## src/rtl/conv_sequencer.sv

```systemverilog
`timescale 1ns/1ps
// Raster-scan frame sequencer: one read/push per pixel, then a CAL/WRITE pair for each valid KxK window.
// Latency: strobes are decoded from registered state, so start/done take effect on the cycle after they are sampled.
// Backpressure: CAL holds multi_act until done is sampled; start is honoured only in IDLE.
//
// Ports:
//   clk, rst          clock, asynchronous active-high reset
//   start             begin one frame (sampled only in IDLE)
//   done              MAC array result ready (sampled only in CAL)
//   rd_en/rd_addr     frame-buffer read strobe and linear pixel index row*IMG_W+col
//   pushpixel         shift current pixel into the window (coincident with rd_en)
//   multi_act         MAC array enable, high for every CAL cycle
//   wr_en/wr_addr     output-buffer write strobe and linear output index
//   busy              high whenever not idle
//   fin               one-cycle frame-complete pulse
module conv_sequencer #(
    parameter int IMG_W  = 64,
    parameter int IMG_H  = 64,
    parameter int K      = 3,
    parameter int ADDR_W = 12
) (
    input  logic              clk,
    input  logic              rst,
    input  logic              start,
    input  logic              done,
    output logic              rd_en,
    output logic [ADDR_W-1:0] rd_addr,
    output logic              pushpixel,
    output logic              multi_act,
    output logic              wr_en,
    output logic [ADDR_W-1:0] wr_addr,
    output logic              busy,
    output logic              fin
);

    localparam int CW = $clog2(IMG_W + 1);
    localparam int RW = $clog2(IMG_H + 1);

    localparam logic [CW-1:0] COL_LAST  = CW'(IMG_W - 1);
    localparam logic [RW-1:0] ROW_LAST  = RW'(IMG_H - 1);
    localparam logic [CW-1:0] COL_FIRST = CW'(K - 1);
    localparam logic [RW-1:0] ROW_FIRST = RW'(K - 1);

    typedef enum logic [2:0] {
        S_IDLE  = 3'd0,
        S_PUSH  = 3'd1,
        S_CAL   = 3'd2,
        S_WRITE = 3'd3,
        S_FIN   = 3'd4
    } state_t;

    state_t            state, state_nxt;
    logic [CW-1:0]     col, col_nxt;
    logic [RW-1:0]     row, row_nxt;
    logic [ADDR_W-1:0] pix, pix_nxt;
    logic [ADDR_W-1:0] outc, outc_nxt;

    logic win_vld;
    logic last_pix;

    // Window validity and end-of-frame depend only on the pixel just pushed,
    // which stays addressed through CAL and WRITE.
    assign win_vld  = (row >= ROW_FIRST) && (col >= COL_FIRST);
    assign last_pix = (row == ROW_LAST) && (col == COL_LAST);

    always_ff @(posedge clk or posedge rst) begin
        if (rst) begin
            state <= S_IDLE;
            col   <= '0;
            row   <= '0;
            pix   <= '0;
            outc  <= '0;
        end else begin
            state <= state_nxt;
            col   <= col_nxt;
            row   <= row_nxt;
            pix   <= pix_nxt;
            outc  <= outc_nxt;
        end
    end

    always_comb begin
        state_nxt = state;
        col_nxt   = col;
        row_nxt   = row;
        pix_nxt   = pix;
        outc_nxt  = outc;
        case (state)
            S_IDLE: begin
                if (start) begin
                    state_nxt = S_PUSH;
                    col_nxt   = '0;
                    row_nxt   = '0;
                    pix_nxt   = '0;
                    outc_nxt  = '0;
                end
            end
            S_PUSH: begin
                if (win_vld) begin
                    state_nxt = S_CAL;
                end else if (last_pix) begin
                    state_nxt = S_FIN;
                end else begin
                    state_nxt = S_PUSH;
                    col_nxt   = (col == COL_LAST) ? '0 : col + 1'b1;
                    row_nxt   = (col == COL_LAST) ? row + 1'b1 : row;
                    pix_nxt   = pix + 1'b1;
                end
            end
            S_CAL: begin
                if (done) begin
                    state_nxt = S_WRITE;
                end
            end
            S_WRITE: begin
                outc_nxt = outc + 1'b1;
                if (last_pix) begin
                    state_nxt = S_FIN;
                end else begin
                    state_nxt = S_PUSH;
                    col_nxt   = (col == COL_LAST) ? '0 : col + 1'b1;
                    row_nxt   = (col == COL_LAST) ? row + 1'b1 : row;
                    pix_nxt   = pix + 1'b1;
                end
            end
            S_FIN: begin
                // Counters return to zero so the idle addresses read 0.
                state_nxt = S_IDLE;
                col_nxt   = '0;
                row_nxt   = '0;
                pix_nxt   = '0;
                outc_nxt  = '0;
            end
            default: begin
                state_nxt = S_IDLE;
            end
        endcase
    end

    assign rd_en     = (state == S_PUSH);
    assign pushpixel = (state == S_PUSH);
    assign multi_act = (state == S_CAL);
    assign wr_en     = (state == S_WRITE);
    assign fin       = (state == S_FIN);
    assign busy      = (state != S_IDLE);
    assign rd_addr   = pix;
    assign wr_addr   = outc;

endmodule

```

## config.mk

```make
export PLATFORM = asap7
export DESIGN_NAME = conv_sequencer
export DESIGN_NICKNAME = d
export VERILOG_FILES = /design/src/rtl/conv_sequencer.sv
export SDC_FILE = /design/constraint.sdc
export NUM_CORES = 1
export LEC_CHECK = 0
export ABC_AREA = 0
export BUFFER_PORTS_ARGS = -buffer_cell BUFx2_ASAP7_75t_R
export CAP_MARGIN = 20
export CELL_PAD_IN_SITES_DETAIL_PLACEMENT = 0
export CELL_PAD_IN_SITES_GLOBAL_PLACEMENT = 1
export CORE_ASPECT_RATIO = 0.5
export CORE_MARGIN = 2.5
export CORE_UTILIZATION = 30
export CORNER = BC
export DETAILED_ROUTE_END_ITERATION = 6
export PLACE_DENSITY_LB_ADDON = 0.1
export SLEW_MARGIN = 20
export SYNTH_ARGS = -nofsm -noshare
export SYNTH_HDL_FRONTEND = slang
export SYNTH_SLANG_ARGS = --single-unit
export TNS_END_PERCENT = 10
```

## constraint.sdc

```tcl
# times in ps, capacitances in fF
create_clock -name clk -period 390 [get_ports clk]
set_input_delay 19.5 -clock clk [delete_from_list [all_inputs] [get_ports clk]]
set_output_delay 19.5 -clock clk [all_outputs]
set_load 1 [all_outputs]
```

**After elaboration in Yosys (flattened, before gate mapping)**

Cells that the tools add are included.

- Output and inout bits: 30
- Bits in registers: 41
- Input bits: 4
- Word-level logic and storage cells: 48

- $add $sub $neg: 4
- Order comparisons: 2
- Reductions and logical operators: 9
- Muxes and demuxes: 19
- Eq/ne operators: 9

Operator list:

| kind | number |
|---|---|
| 7-bit case mux with 4 select lines | 2 |
| 7-bit 2-to-1 mux | 7 |
| 12-bit case mux with 4 select lines | 1 |
| 12-bit 2-to-1 mux | 3 |
| 12-bit case mux with 3 select lines | 1 |
| 12-bit by 1-bit adder with 12-bit output, second input constant | 2 |
| 7-bit by 1-bit adder with 7-bit output, second input constant | 2 |
| 7-bit by 6-bit == test with 1-bit output, second input constant | 2 |
| 7-bit by 2-bit greater-or-equal comparator with 1-bit output, second input constant | 2 |
| 3-bit 2-to-1 mux | 4 |
| 3-bit case mux with 4 select lines | 1 |
| 3-bit by 2-bit == test with 1-bit output, second input constant | 2 |
| 2-bit inequality test, second input constant | 3 |
| 3-bit nonzero test | 2 |
| 2-bit AND reduction | 2 |
| 4-bit nonzero test | 1 |
| 3-bit by 1-bit == test with 1-bit output, second input constant | 1 |
| 3-bit == test, second input constant | 1 |
| 3-bit zero test | 1 |
| 3-bit AND reduction | 1 |
| 1-bit logical AND | 2 |

**Depth between registers and ports, before layout**

Gate-level depths: netlist of run 1.

- Word-level depth: 5
- Depth in mapped cells: 7
- Mapped depth without buffers: 5

**Worst setup path after synthesis of run 1**

No wires, ideal clock.

- Kind: register to register
- Start: register col[2]
- End: register pix[6], in the netlist rd_addr[6]
- Path buffers: 2
- Clock period less this slack: 231.2 ps
- Setup slack: 158.8 ps
- Required time: 374.8 ps
- Stages on the path, launching flop included: 8
- Library setup time: 15.2 ps
- Arrival: 216.0 ps
- Cells stage by stage: DFFASRHQNx1 > BUFx6f > OR5x2 > OR3x2 > OR3x2 > BUFx6f > AO32x1 > AOI21x1

- Cells in the longest elaborated chain, start to end: 5
- Elaborated cells on any way between the ends: 9
- Classes of those cells: 1 x order compare; 2 x eq/ne; 3 x mux; 3 x reduce/logical

RTL lines:

| what | line | source |
|---|---|---|
| from (decl) | 53 | `logic [CW-1:0] col, col_nxt;` |
| from (signal assigned) | 75 | `col <= col_nxt;` |
| branches (longest 5 deep; another with 7-bit by 2-bit greater-or-equal comparator with 1-bit output) | -- |  |
| to (signal assigned) | 77 | `pix <= pix_nxt;` |
| to (decl) | 55 | `logic [ADDR_W-1:0] pix, pix_nxt;` |

Parallel ways; which one is timed is not known. The select of a mux whose other input is x is not followed.
A chain may end at the register's enable or synchronous reset.

**Worst setup path after layout of run 1**

- Start: register col[1]
- End: register state[0]

- Cells in the longest elaborated chain, start to end: 5
- Elaborated cells on any way between the ends: 7
- Classes of those cells: 1 x order compare; 1 x eq/ne; 3 x mux; 2 x reduce/logical

RTL lines:

| what | line | source |
|---|---|---|
| branches (longest 4 deep; another with 7-bit by 2-bit greater-or-equal comparator with 1-bit output) | -- |  |
| 3-bit case mux with 4 select lines * | 88 | `case (state)` |
| to (signal assigned) | 74 | `state <= state_nxt;` |
| to (decl) | 52 | `state_t state, state_nxt;` |

Mark *: on every way between the ends.

==> flow_summary.ini, run 1 <==
[run_status]
outcome = completed

[route]
post_route_ant_nets = 0
routed-via-count = 2652
drt_pass_1_iters = 4
drt_iter0_drc = 51
drt_drc_violations_left = 0
vias_per_cell = 7.02
wl_per_cell_um = 2.10
totalWireLength_um = 795

[critical_path]
worstPathCellList = AND4x1 > AOI221x1 > OAI21x1 > AND3x1 > OA222x2 > BUFx2
criticalPathCategory = reg2reg
largest_fanout_on_the_critical_path = 16
critPathMaxStageDelay_ps = 59
r2r_cells = 6
end_kind = register
reg_to_reg_endpoint = state[0]
worst-path-buf-inv = 1
cp.required_ps = 419
critPathSlowestCell = DFFASRHQNx1_ASAP7_75t_R
worstReg2RegStart = col[1]
arrival_time_worst_endpoint_ps = 288
startpoint_type = register
ff_to_ff_setup_slack_ps = 132
critical_path.top_delay_family = compound AO/OA/AOI/OAI gates

[sta]
fin_crit_ps = 258
clock.fmax_ghz = 3.87
slew_headroom_pct = 64.7
timing.final.setup_violations = 0
layout_worst_path_cycle_share_pct = 66.2
max_slew.worst_pin.slew_ps = 113
final-max-slew-violation-count = 0
fin_setup_tns_ps = 0
fin_hold_ws_ps = 1.84
setup_repair_after_global_routing_missed_its_margin = false
report.final.hold_viol_count = 0
clock_skew_ps = 2.73

[placement]
routabilityCongestion = 0.532
dpl-instance-area_um2 = 40.1
numPortBuffers = 33
dp_hpwl_um = 575

[yosys]
synth.top_cells.by_count = DFFASRHQNx1_ASAP7_75t_R, INVx1_ASAP7_75t_R, AOI21x1_ASAP7_75t_R
synth_sequential_area_ratio_pct = 43.3
largest_cells_by_area_after_synthesis = DFFASRHQNx1_ASAP7_75t_R, AOI21x1_ASAP7_75t_R, INVx1_ASAP7_75t_R
synth_flop_cell = DFFASRHQNx1_ASAP7_75t_R
ys_warn_count = 1
post_synthesis_register_bit_count = 41
synth_cell_type_count = 34
syn_area_um2 = 35.9
synth_cells = 257
async_reset_ff_share_pct = 100
syn_area_per_cell_um2 = 0.140
synth_top_area_share_pct = 43.3
synth.largest_area_cell = DFFASRHQNx1_ASAP7_75t_R
yosysMostFrequentCell = DFFASRHQNx1_ASAP7_75t_R

[floorplan]
core-area_um2 = 112
start_util_pct = 32.0
die_outline_width_um = 20.5
die_height_um = 12.7
num_rows = 27
io_pins = 34
die_area_um2 = 261

[power]
vdd_drop_max_v = 0.00248
pwr_dens_nw_per_um2 = 11000
p_total_w = 0.000452
power_leakage_nw = 18.1

[layout]
fin_area_um2 = 41.0
multi_input_comb_area_um2 = 17.0
nets = 328
fillerInstances = 563
layout-drive-gt1-share_pct = 24.1
area_growth_syn_to_layout_pct = 14.1
sequential_cell_area_um2 = 15.5
n_antenna_cell = 0

[clock_network]
clkLatencyLatePin_ps = 42
cts_resized = 0
clock_tree_sinks = 41
cts-htree-levels = 2
clock_path_buffers = 2
cts_tree = built
number_of_clock_buffers_inserted_by_tritoncts = 5
clkTransAtPathRegs_ps = 17
cts_root_buf = BUFx4_ASAP7_75t_R

[grt]
groute.usage.overall_pct = 3.63
wire_length_of_the_first_global_routing_pass_um = 1220
globalRouteOverflowTotal = 0
first_global_vias = 2337
grt_max_degree = 42

[run]
cap_violations = 0

[hold_path]
worst_hold_path_type = in2async
[worst min-delay path, cell delays in order]
cell,delay (ps)
BUFx2_ASAP7_75t_R,10
INVx1_ASAP7_75t_R,5
BUFx3_ASAP7_75t_R,35
[area by class of cell]
type | instances | area share (%)
clock buffers | 7 | 1.85
inverters | 38 | 4.06
multi-input cells | 161 | 41.5
flip-flops and latches | 41 | 37.9
well taps | 54 | 3.84
tie cells | 41 | 4.38
repair buffers | 36 | 6.44
[worst max path at each step]
stage / startpoint / end / depth (start not counted)
final: col[1] / state[0] / 6
after global routing: col[1] / state[0] / 6
after CTS: col[1] / state[0] / 6
after detailed placement: col[1] / rd_addr[5] / 5
after global placement: col[1] / rd_addr[5] / 5
after floorplan: col[2] / rd_addr[6] / 7
[per-layer routing]
layer  vias up  wire length (um)  track usage, %
M2        1484               350            8.55
M1        1000                 -               -
M4          31                73            1.76
M3         135               351            6.57
M7           -                 0               0
M6           0                 0               0
M5           2                19           0.816
[flip-flops by register name, indices dropped and copies added, names as in the netlist]
name / count
wr_addr: 12
rd_addr: 12
row: 7
state: 3
col: 7
[where the power goes]
part | internal, W | switching, W | leakage (nW)
registers | 0.000117 | 0.0000235 | 4.14
logic | 0.0000845 | 0.000131 | 13.4
clock network | 0.0000456 | 0.0000505 | 0.576
[cells in the final DEF, fill, tap and decap left out, types with 2 or more instances in the layout]
cell type                instances
XNOR2x2_ASAP7_75t_R              2
OR5x1_ASAP7_75t_R                5
AO21x1_ASAP7_75t_R              17
OR2x2_ASAP7_75t_R                5
DFFASRHQNx1_ASAP7_75t_R         41
AOI21x1_ASAP7_75t_R             20
OR3x1_ASAP7_75t_R               14
INVx1_ASAP7_75t_R               38
BUFx4_ASAP7_75t_R                5
AOI211x1_ASAP7_75t_R             2
NOR2x1_ASAP7_75t_R               6
TIEHIx1_ASAP7_75t_R             41
AND3x1_ASAP7_75t_R              10
NOR3x1_ASAP7_75t_R               2
NAND2x1_ASAP7_75t_R              9
AO32x1_ASAP7_75t_R               8
OAI22x1_ASAP7_75t_R              2
OR4x1_ASAP7_75t_R                8
AOI22x1_ASAP7_75t_R              3
OA211x2_ASAP7_75t_R              5
OA21x2_ASAP7_75t_R               7
OAI21x1_ASAP7_75t_R             12
AND2x2_ASAP7_75t_R               9
AND5x1_ASAP7_75t_R               3
BUFx2_ASAP7_75t_R               36
AND4x1_ASAP7_75t_R               3
OR3x2_ASAP7_75t_R                5
[cells by family after synthesis]
family          count (synthesis)  synth area share (%)
simple gates                   80                  21.3
xor+xnor                        2                 0.893
other cells                     1                 0.122
buf+inv                        54                  9.25
compound gates                 79                  25.2
flops                          41                  43.3
[metrics by stage]
stage,util [%],worst slack (ps),std cells
3_3_place_gp,35.7,142,369
2_1_floorplan,-,159,297
3_5_place_dp,35.7,137,369
6_report,36.5,132,378
5_1_grt,36.5,122,378
4_1_cts,36.5,132,378
[what timing repair did]
| item | CTS | global route |
|---|---|---|
| endpoints found under the hold margin | 1 | 0 |
| setup buffers | 0 | 0 |
| hold buffers | 2 | 0 |
Power figures use the tool's default switching activity.
==> run 2: changes to the inputs <==
clock period = 242 ps   (was 390 ps; I/O delays follow)
==> run 2 against run 1 <==
  * Final cell count grew 5.8%
  * Combinational power rose by 89%
  * Critical path depth down 1
  * Sequential power up 49%
  * Routed wire length grew 1.6%
  * Non-clock buffer count up 22
  * Flip-flop and latch count unchanged
  * Clock-buffer cell count did not move
  * Register-to-register slack got worse by 120 ps
  * Maximum frequency grew 11%
  * Worst setup slack worse by 120 ps
  * Clock power rose by 63%
  * Largest cell class unchanged
==> flow_summary.ini, run 2 (synthesis gave the netlist of run 1 again) <==
[run]
cap_violations = 0

[route]
wl_per_cell_um = 2.02
vias_per_cell = 6.77
drt_iter0_drc = 38
routed-via-count = 2708
drt_pass_1_iters = 4
post_route_ant_nets = 0
drt_drc_violations_left = 0
totalWireLength_um = 808

[grt]
first_global_vias = 2495
globalRouteOverflowTotal = 0
wire_length_of_the_first_global_routing_pass_um = 1290
groute.usage.overall_pct = 3.79
grt_max_degree = 42

[floorplan]
die_height_um = 12.7
core-area_um2 = 112
die_outline_width_um = 20.5
io_pins = 34
die_area_um2 = 261
num_rows = 27
start_util_pct = 32.0

[clock_network]
clkTransAtPathRegs_ps = 18
number_of_clock_buffers_inserted_by_tritoncts = 5
cts_tree = built
cts_root_buf = BUFx4_ASAP7_75t_R
clock_path_buffers = 2
clock_tree_sinks = 41
cts-htree-levels = 2
postCtsSetupBuffers = 0
clkLatencyLatePin_ps = 42

[sta]
clock_skew_ps = 2.58
slew_headroom_pct = 67.7
final-max-slew-violation-count = 0
layout_worst_path_cycle_share_pct = 95.8
fin_setup_tns_ps = 0
fin_crit_ps = 232
timing.final.setup_violations = 0
setup_repair_after_global_routing_missed_its_margin = false
clock.fmax_ghz = 4.31
max_slew.worst_pin.slew_ps = 103
fin_hold_ws_ps = 6.33
report.final.hold_viol_count = 0

[layout]
area_growth_syn_to_layout_pct = 19.5
n_antenna_cell = 0
nets = 350
most-common-layout-cells = DFFASRHQNx1_ASAP7_75t_R, TIEHIx1_ASAP7_75t_R, BUFx2_ASAP7_75t_R
layout-drive-gt1-share_pct = 28.9
fin_area_um2 = 42.9
finalCoreUtilization_pct = 38.3

[placement]
routabilityCongestion = 0.508
dp_hpwl_um = 601
numPortBuffers = 33
dpl-instance-area_um2 = 41.8

[critical_path]
end_kind = register
startpoint_type = register
worstPathCellList = OR5x2 > OR3x2 > OR3x2 > OA211x2 > OAI21x1
largest_fanout_on_the_critical_path = 16
critPathSlowestCell = DFFASRHQNx1_ASAP7_75t_R
crit_top_cell = OR3x2_ASAP7_75t_R
cp.required_ps = 273
critPathMaxStageDelay_ps = 56
criticalPathCategory = reg2reg
arrival_time_worst_endpoint_ps = 262

[power]
p_total_w = 0.000773
vdd_drop_max_v = 0.00433
power_leakage_nw = 20.4
pwr_dens_nw_per_um2 = 18000

[hold_path]
worst_hold_path_type = in2async

[run_status]
outcome = completed
## run 2: cell count changes in the layout (fill, tap and decap cells not counted), sizes merged
cell,change
BUF,+22
## run 2: area by class of cell
class | count | area, um^2
clock buffers | 7 | 0.758
fillers | 574 | 69.3
inverters | 38 | 1.66
multi-input cells | 161 | 17.0
flip-flops and latches | 41 | 15.5
well taps | 54 | 1.57
tie cells | 41 | 1.79
repair buffers | 58 | 4.58
## run 2: layer usage
| layer | track usage (%) | vias up | routed length, um |
|---|---|---|---|
| M2 | 8.60 | 1541 | 347 |
| M1 | - | 1044 | - |
| M3 | 7.22 | 100 | 376 |
| M7 | 0 | - | 0 |
| M6 | 0 | 0 | 0 |
| M4 | 1.77 | 23 | 67 |
| M5 | 0.785 | 0 | 17 |
## run 2: path summary, 6_finish.rpt
kind	from	to	depth (start not counted)	slack, ps
max	col[4]	row[0]	5	10
max in group asynchronous	rst	rd_addr[1]	4	207
max reg2reg	col[4]	row[0]	5	10
min reg2reg	col[6]	col[6]	1	41
min in group clk	done	state[0]	4	8
min	rst	wr_addr[5]	4	6
## run 2: what timing repair did
item                                   in CTS  in global routing
endpoints found under the hold margin       9                  0
hold buffers                                5                  0
gates resized for setup                     0                  0
## run 2: stage by stage
| step | setup slack (ps) | std cells |
|---|---|---|
| floorplan | 10.8 | 297 |
| global placement | 11.7 | 388 |
| detailed placement | 10.2 | 388 |
| CTS | 8.82 | 400 |
| global route | 5.08 | 400 |
| finish | 10.2 | 400 |
## run 2: where the power goes
group	switching (W)	internal [W]	total, W
clock	0.0000832	0.0000735	0.000157
sequential	0.0000210	0.000188	0.000209
combinational	0.000238	0.000168	0.000407
## run 2: critical path, delay by kind of cell, from the launching register on
family / cells / cell delay (ps)
simple gates: 3 / 119
compound gates: 2 / 45
flops: 1 / 56
==> run 3: changes to the inputs <==
SETUP_SLACK_MARGIN = 30.0   (was not set)
clock period = 210 ps   (was 242 ps; I/O delays follow)
==> run 3 against run 2 <==
  * Hold slack worse by 0.17 ps
  * Core utilization is 3.0 points higher
  * Non-clock buffer count is 28 higher
  * Critical path depth is the same
  * Clock-buffer cell count grew 1
  * Final area is 7.9% higher
  * Critical path type unchanged
  * Die area is the same
  * Register-to-register slack got worse by 4 ps
  * Power grew 27%
  * First-iteration DRC count increased by 39%
==> flow_summary.ini, run 3 (synthesis gave the netlist of run 1 again) <==
[sta]
max_slew.worst_pin.slew_ps = 91.8
fin_crit_ps = 204
fin_setup_tns_ps = 0
setup_repair_after_global_routing_missed_its_margin = true
timing.final.ws_setup_ps = 6.43
fin_hold_ws_ps = 6.17
clock_skew_ps = 2.63
final-max-slew-violation-count = 0
timing.final.setup_violations = 0
layout_worst_path_cycle_share_pct = 96.9
clock.fmax_ghz = 4.91
report.final.hold_viol_count = 0
slew_headroom_pct = 71.3

[placement]
routabilityCongestion = 0.514
dp_hpwl_um = 616
numPortBuffers = 33
place_ws_ps = 0.208
dpl-instance-area_um2 = 43.7

[layout]
n_antenna_cell = 0
area_growth_syn_to_layout_pct = 29.0
layout-drive-gt1-share_pct = 35.6
fin_area_um2 = 46.3
mostFrequentLayoutCell = BUFx3_ASAP7_75t_R
most-common-layout-cells = BUFx3_ASAP7_75t_R, DFFASRHQNx1_ASAP7_75t_R, TIEHIx1_ASAP7_75t_R
nets = 379
finalCoreUtilization_pct = 41.3

[route]
drt_pass_1_iters = 2
routedLengthm2_um = 361
drt_iter0_drc = 53
wl_per_cell_um = 1.94
routed-wl-m4_um = 67
drt_drc_violations_left = 0
routed-wl-m3_um = 386
vias_per_cell = 6.57
totalWireLength_um = 834
routed-via-count = 2823
post_route_ant_nets = 0

[hold_path]
worst_hold_path_type = in2reg
whs_path_depth = 4

[floorplan]
num_rows = 27
die_area_um2 = 261
die_outline_width_um = 20.5
io_pins = 34
core-area_um2 = 112
start_util_pct = 32.0
die_height_um = 12.7

[clock_network]
clock_tree_sinks = 41
clkLatencyLatePin_ps = 43
clock_path_buffers = 2
cts_root_buf = BUFx4_ASAP7_75t_R
cts_tree = built
cts-htree-levels = 2
clkTransAtPathRegs_ps = 18
number_of_clock_buffers_inserted_by_tritoncts = 5

[critical_path]
cp.required_ps = 239
criticalPathCategory = reg2reg
largest_fanout_on_the_critical_path = 8
startpoint_type = register
end_kind = register
r2r_cells = 5
arrival_time_worst_endpoint_ps = 233

[power]
pwr_dens_nw_per_um2 = 21200
power_leakage_nw = 25.0
vdd_drop_max_v = 0.00622

[grt]
first_global_vias = 2583
grt_max_degree = 29
wire_length_of_the_first_global_routing_pass_um = 1310
groute.usage.overall_pct = 3.88
globalRouteOverflowTotal = 0

[run]
cap_violations = 0

[run_status]
outcome = completed
## run 3: power by group
part | internal, W | switching [W]
sequential | 0.000217 | 0.0000196
combinational | 0.000226 | 0.000289
clock | 0.000132 | 0.0000983
total | 0.000574 | 0.000407
## run 3: metrics by stage
step	power (W)	cells
2_1_floorplan	0.000630	297
3_3_place_gp	0.000735	408
6_report	0.000982	430
3_5_place_dp	0.000735	408
5_1_grt	0.00103	430
4_1_cts	0.000976	426
## run 3: final cells by class
| type | count | area, um^2 |
|---|---|---|
| fillers | 569 | 65.9 |
| multi-input cells | 162 | 17.5 |
| flip-flops and latches | 41 | 15.5 |
| repair buffers | 86 | 7.16 |
| tie cells | 41 | 1.79 |
| inverters | 38 | 1.66 |
| well taps | 54 | 1.57 |
| clock buffers | 8 | 1.09 |
## run 3: final timing paths
kind	start	to	slack, ps
hold / removal	done	state[0]	6
setup reg to reg	col[3]	row[0]	6
max in group asynchronous	rst	col[4]	139
setup / recovery	col[3]	row[0]	6
hold reg to reg	rd_addr[7]	rd_addr[7]	42
min in group asynchronous	rst	wr_addr[4]	9
## run 3: critical path, cell delays in order, from the launching register on
cell and delay (ps):
DFFASRHQNx1_ASAP7_75t_R 47, OR5x2_ASAP7_75t_R 42, OR3x2_ASAP7_75t_R 28, OR3x2_ASAP7_75t_R 34, OA211x2_ASAP7_75t_R 31, OAI21x1_ASAP7_75t_R 9
## run 3: repair_timing
item / CTS / global route
gates resized for setup: 4 / 3
hold buffers: 6 / 0
cloned: 1 / 0
endpoints found under the setup margin: 37 / 37
pin swaps: 3 / 0
endpoints found under the hold margin: 14 / 0
setup buffers: 3 / 4
## run 3: metal layers
metal / track usage (%) / part of all wire, %
M2: 9.05 / 43
M3: 7.17 / 46
M4: 1.79 / 8.0
M5: 0.847 / 2.0
M6: 0 / 0
M7: 0 / 0
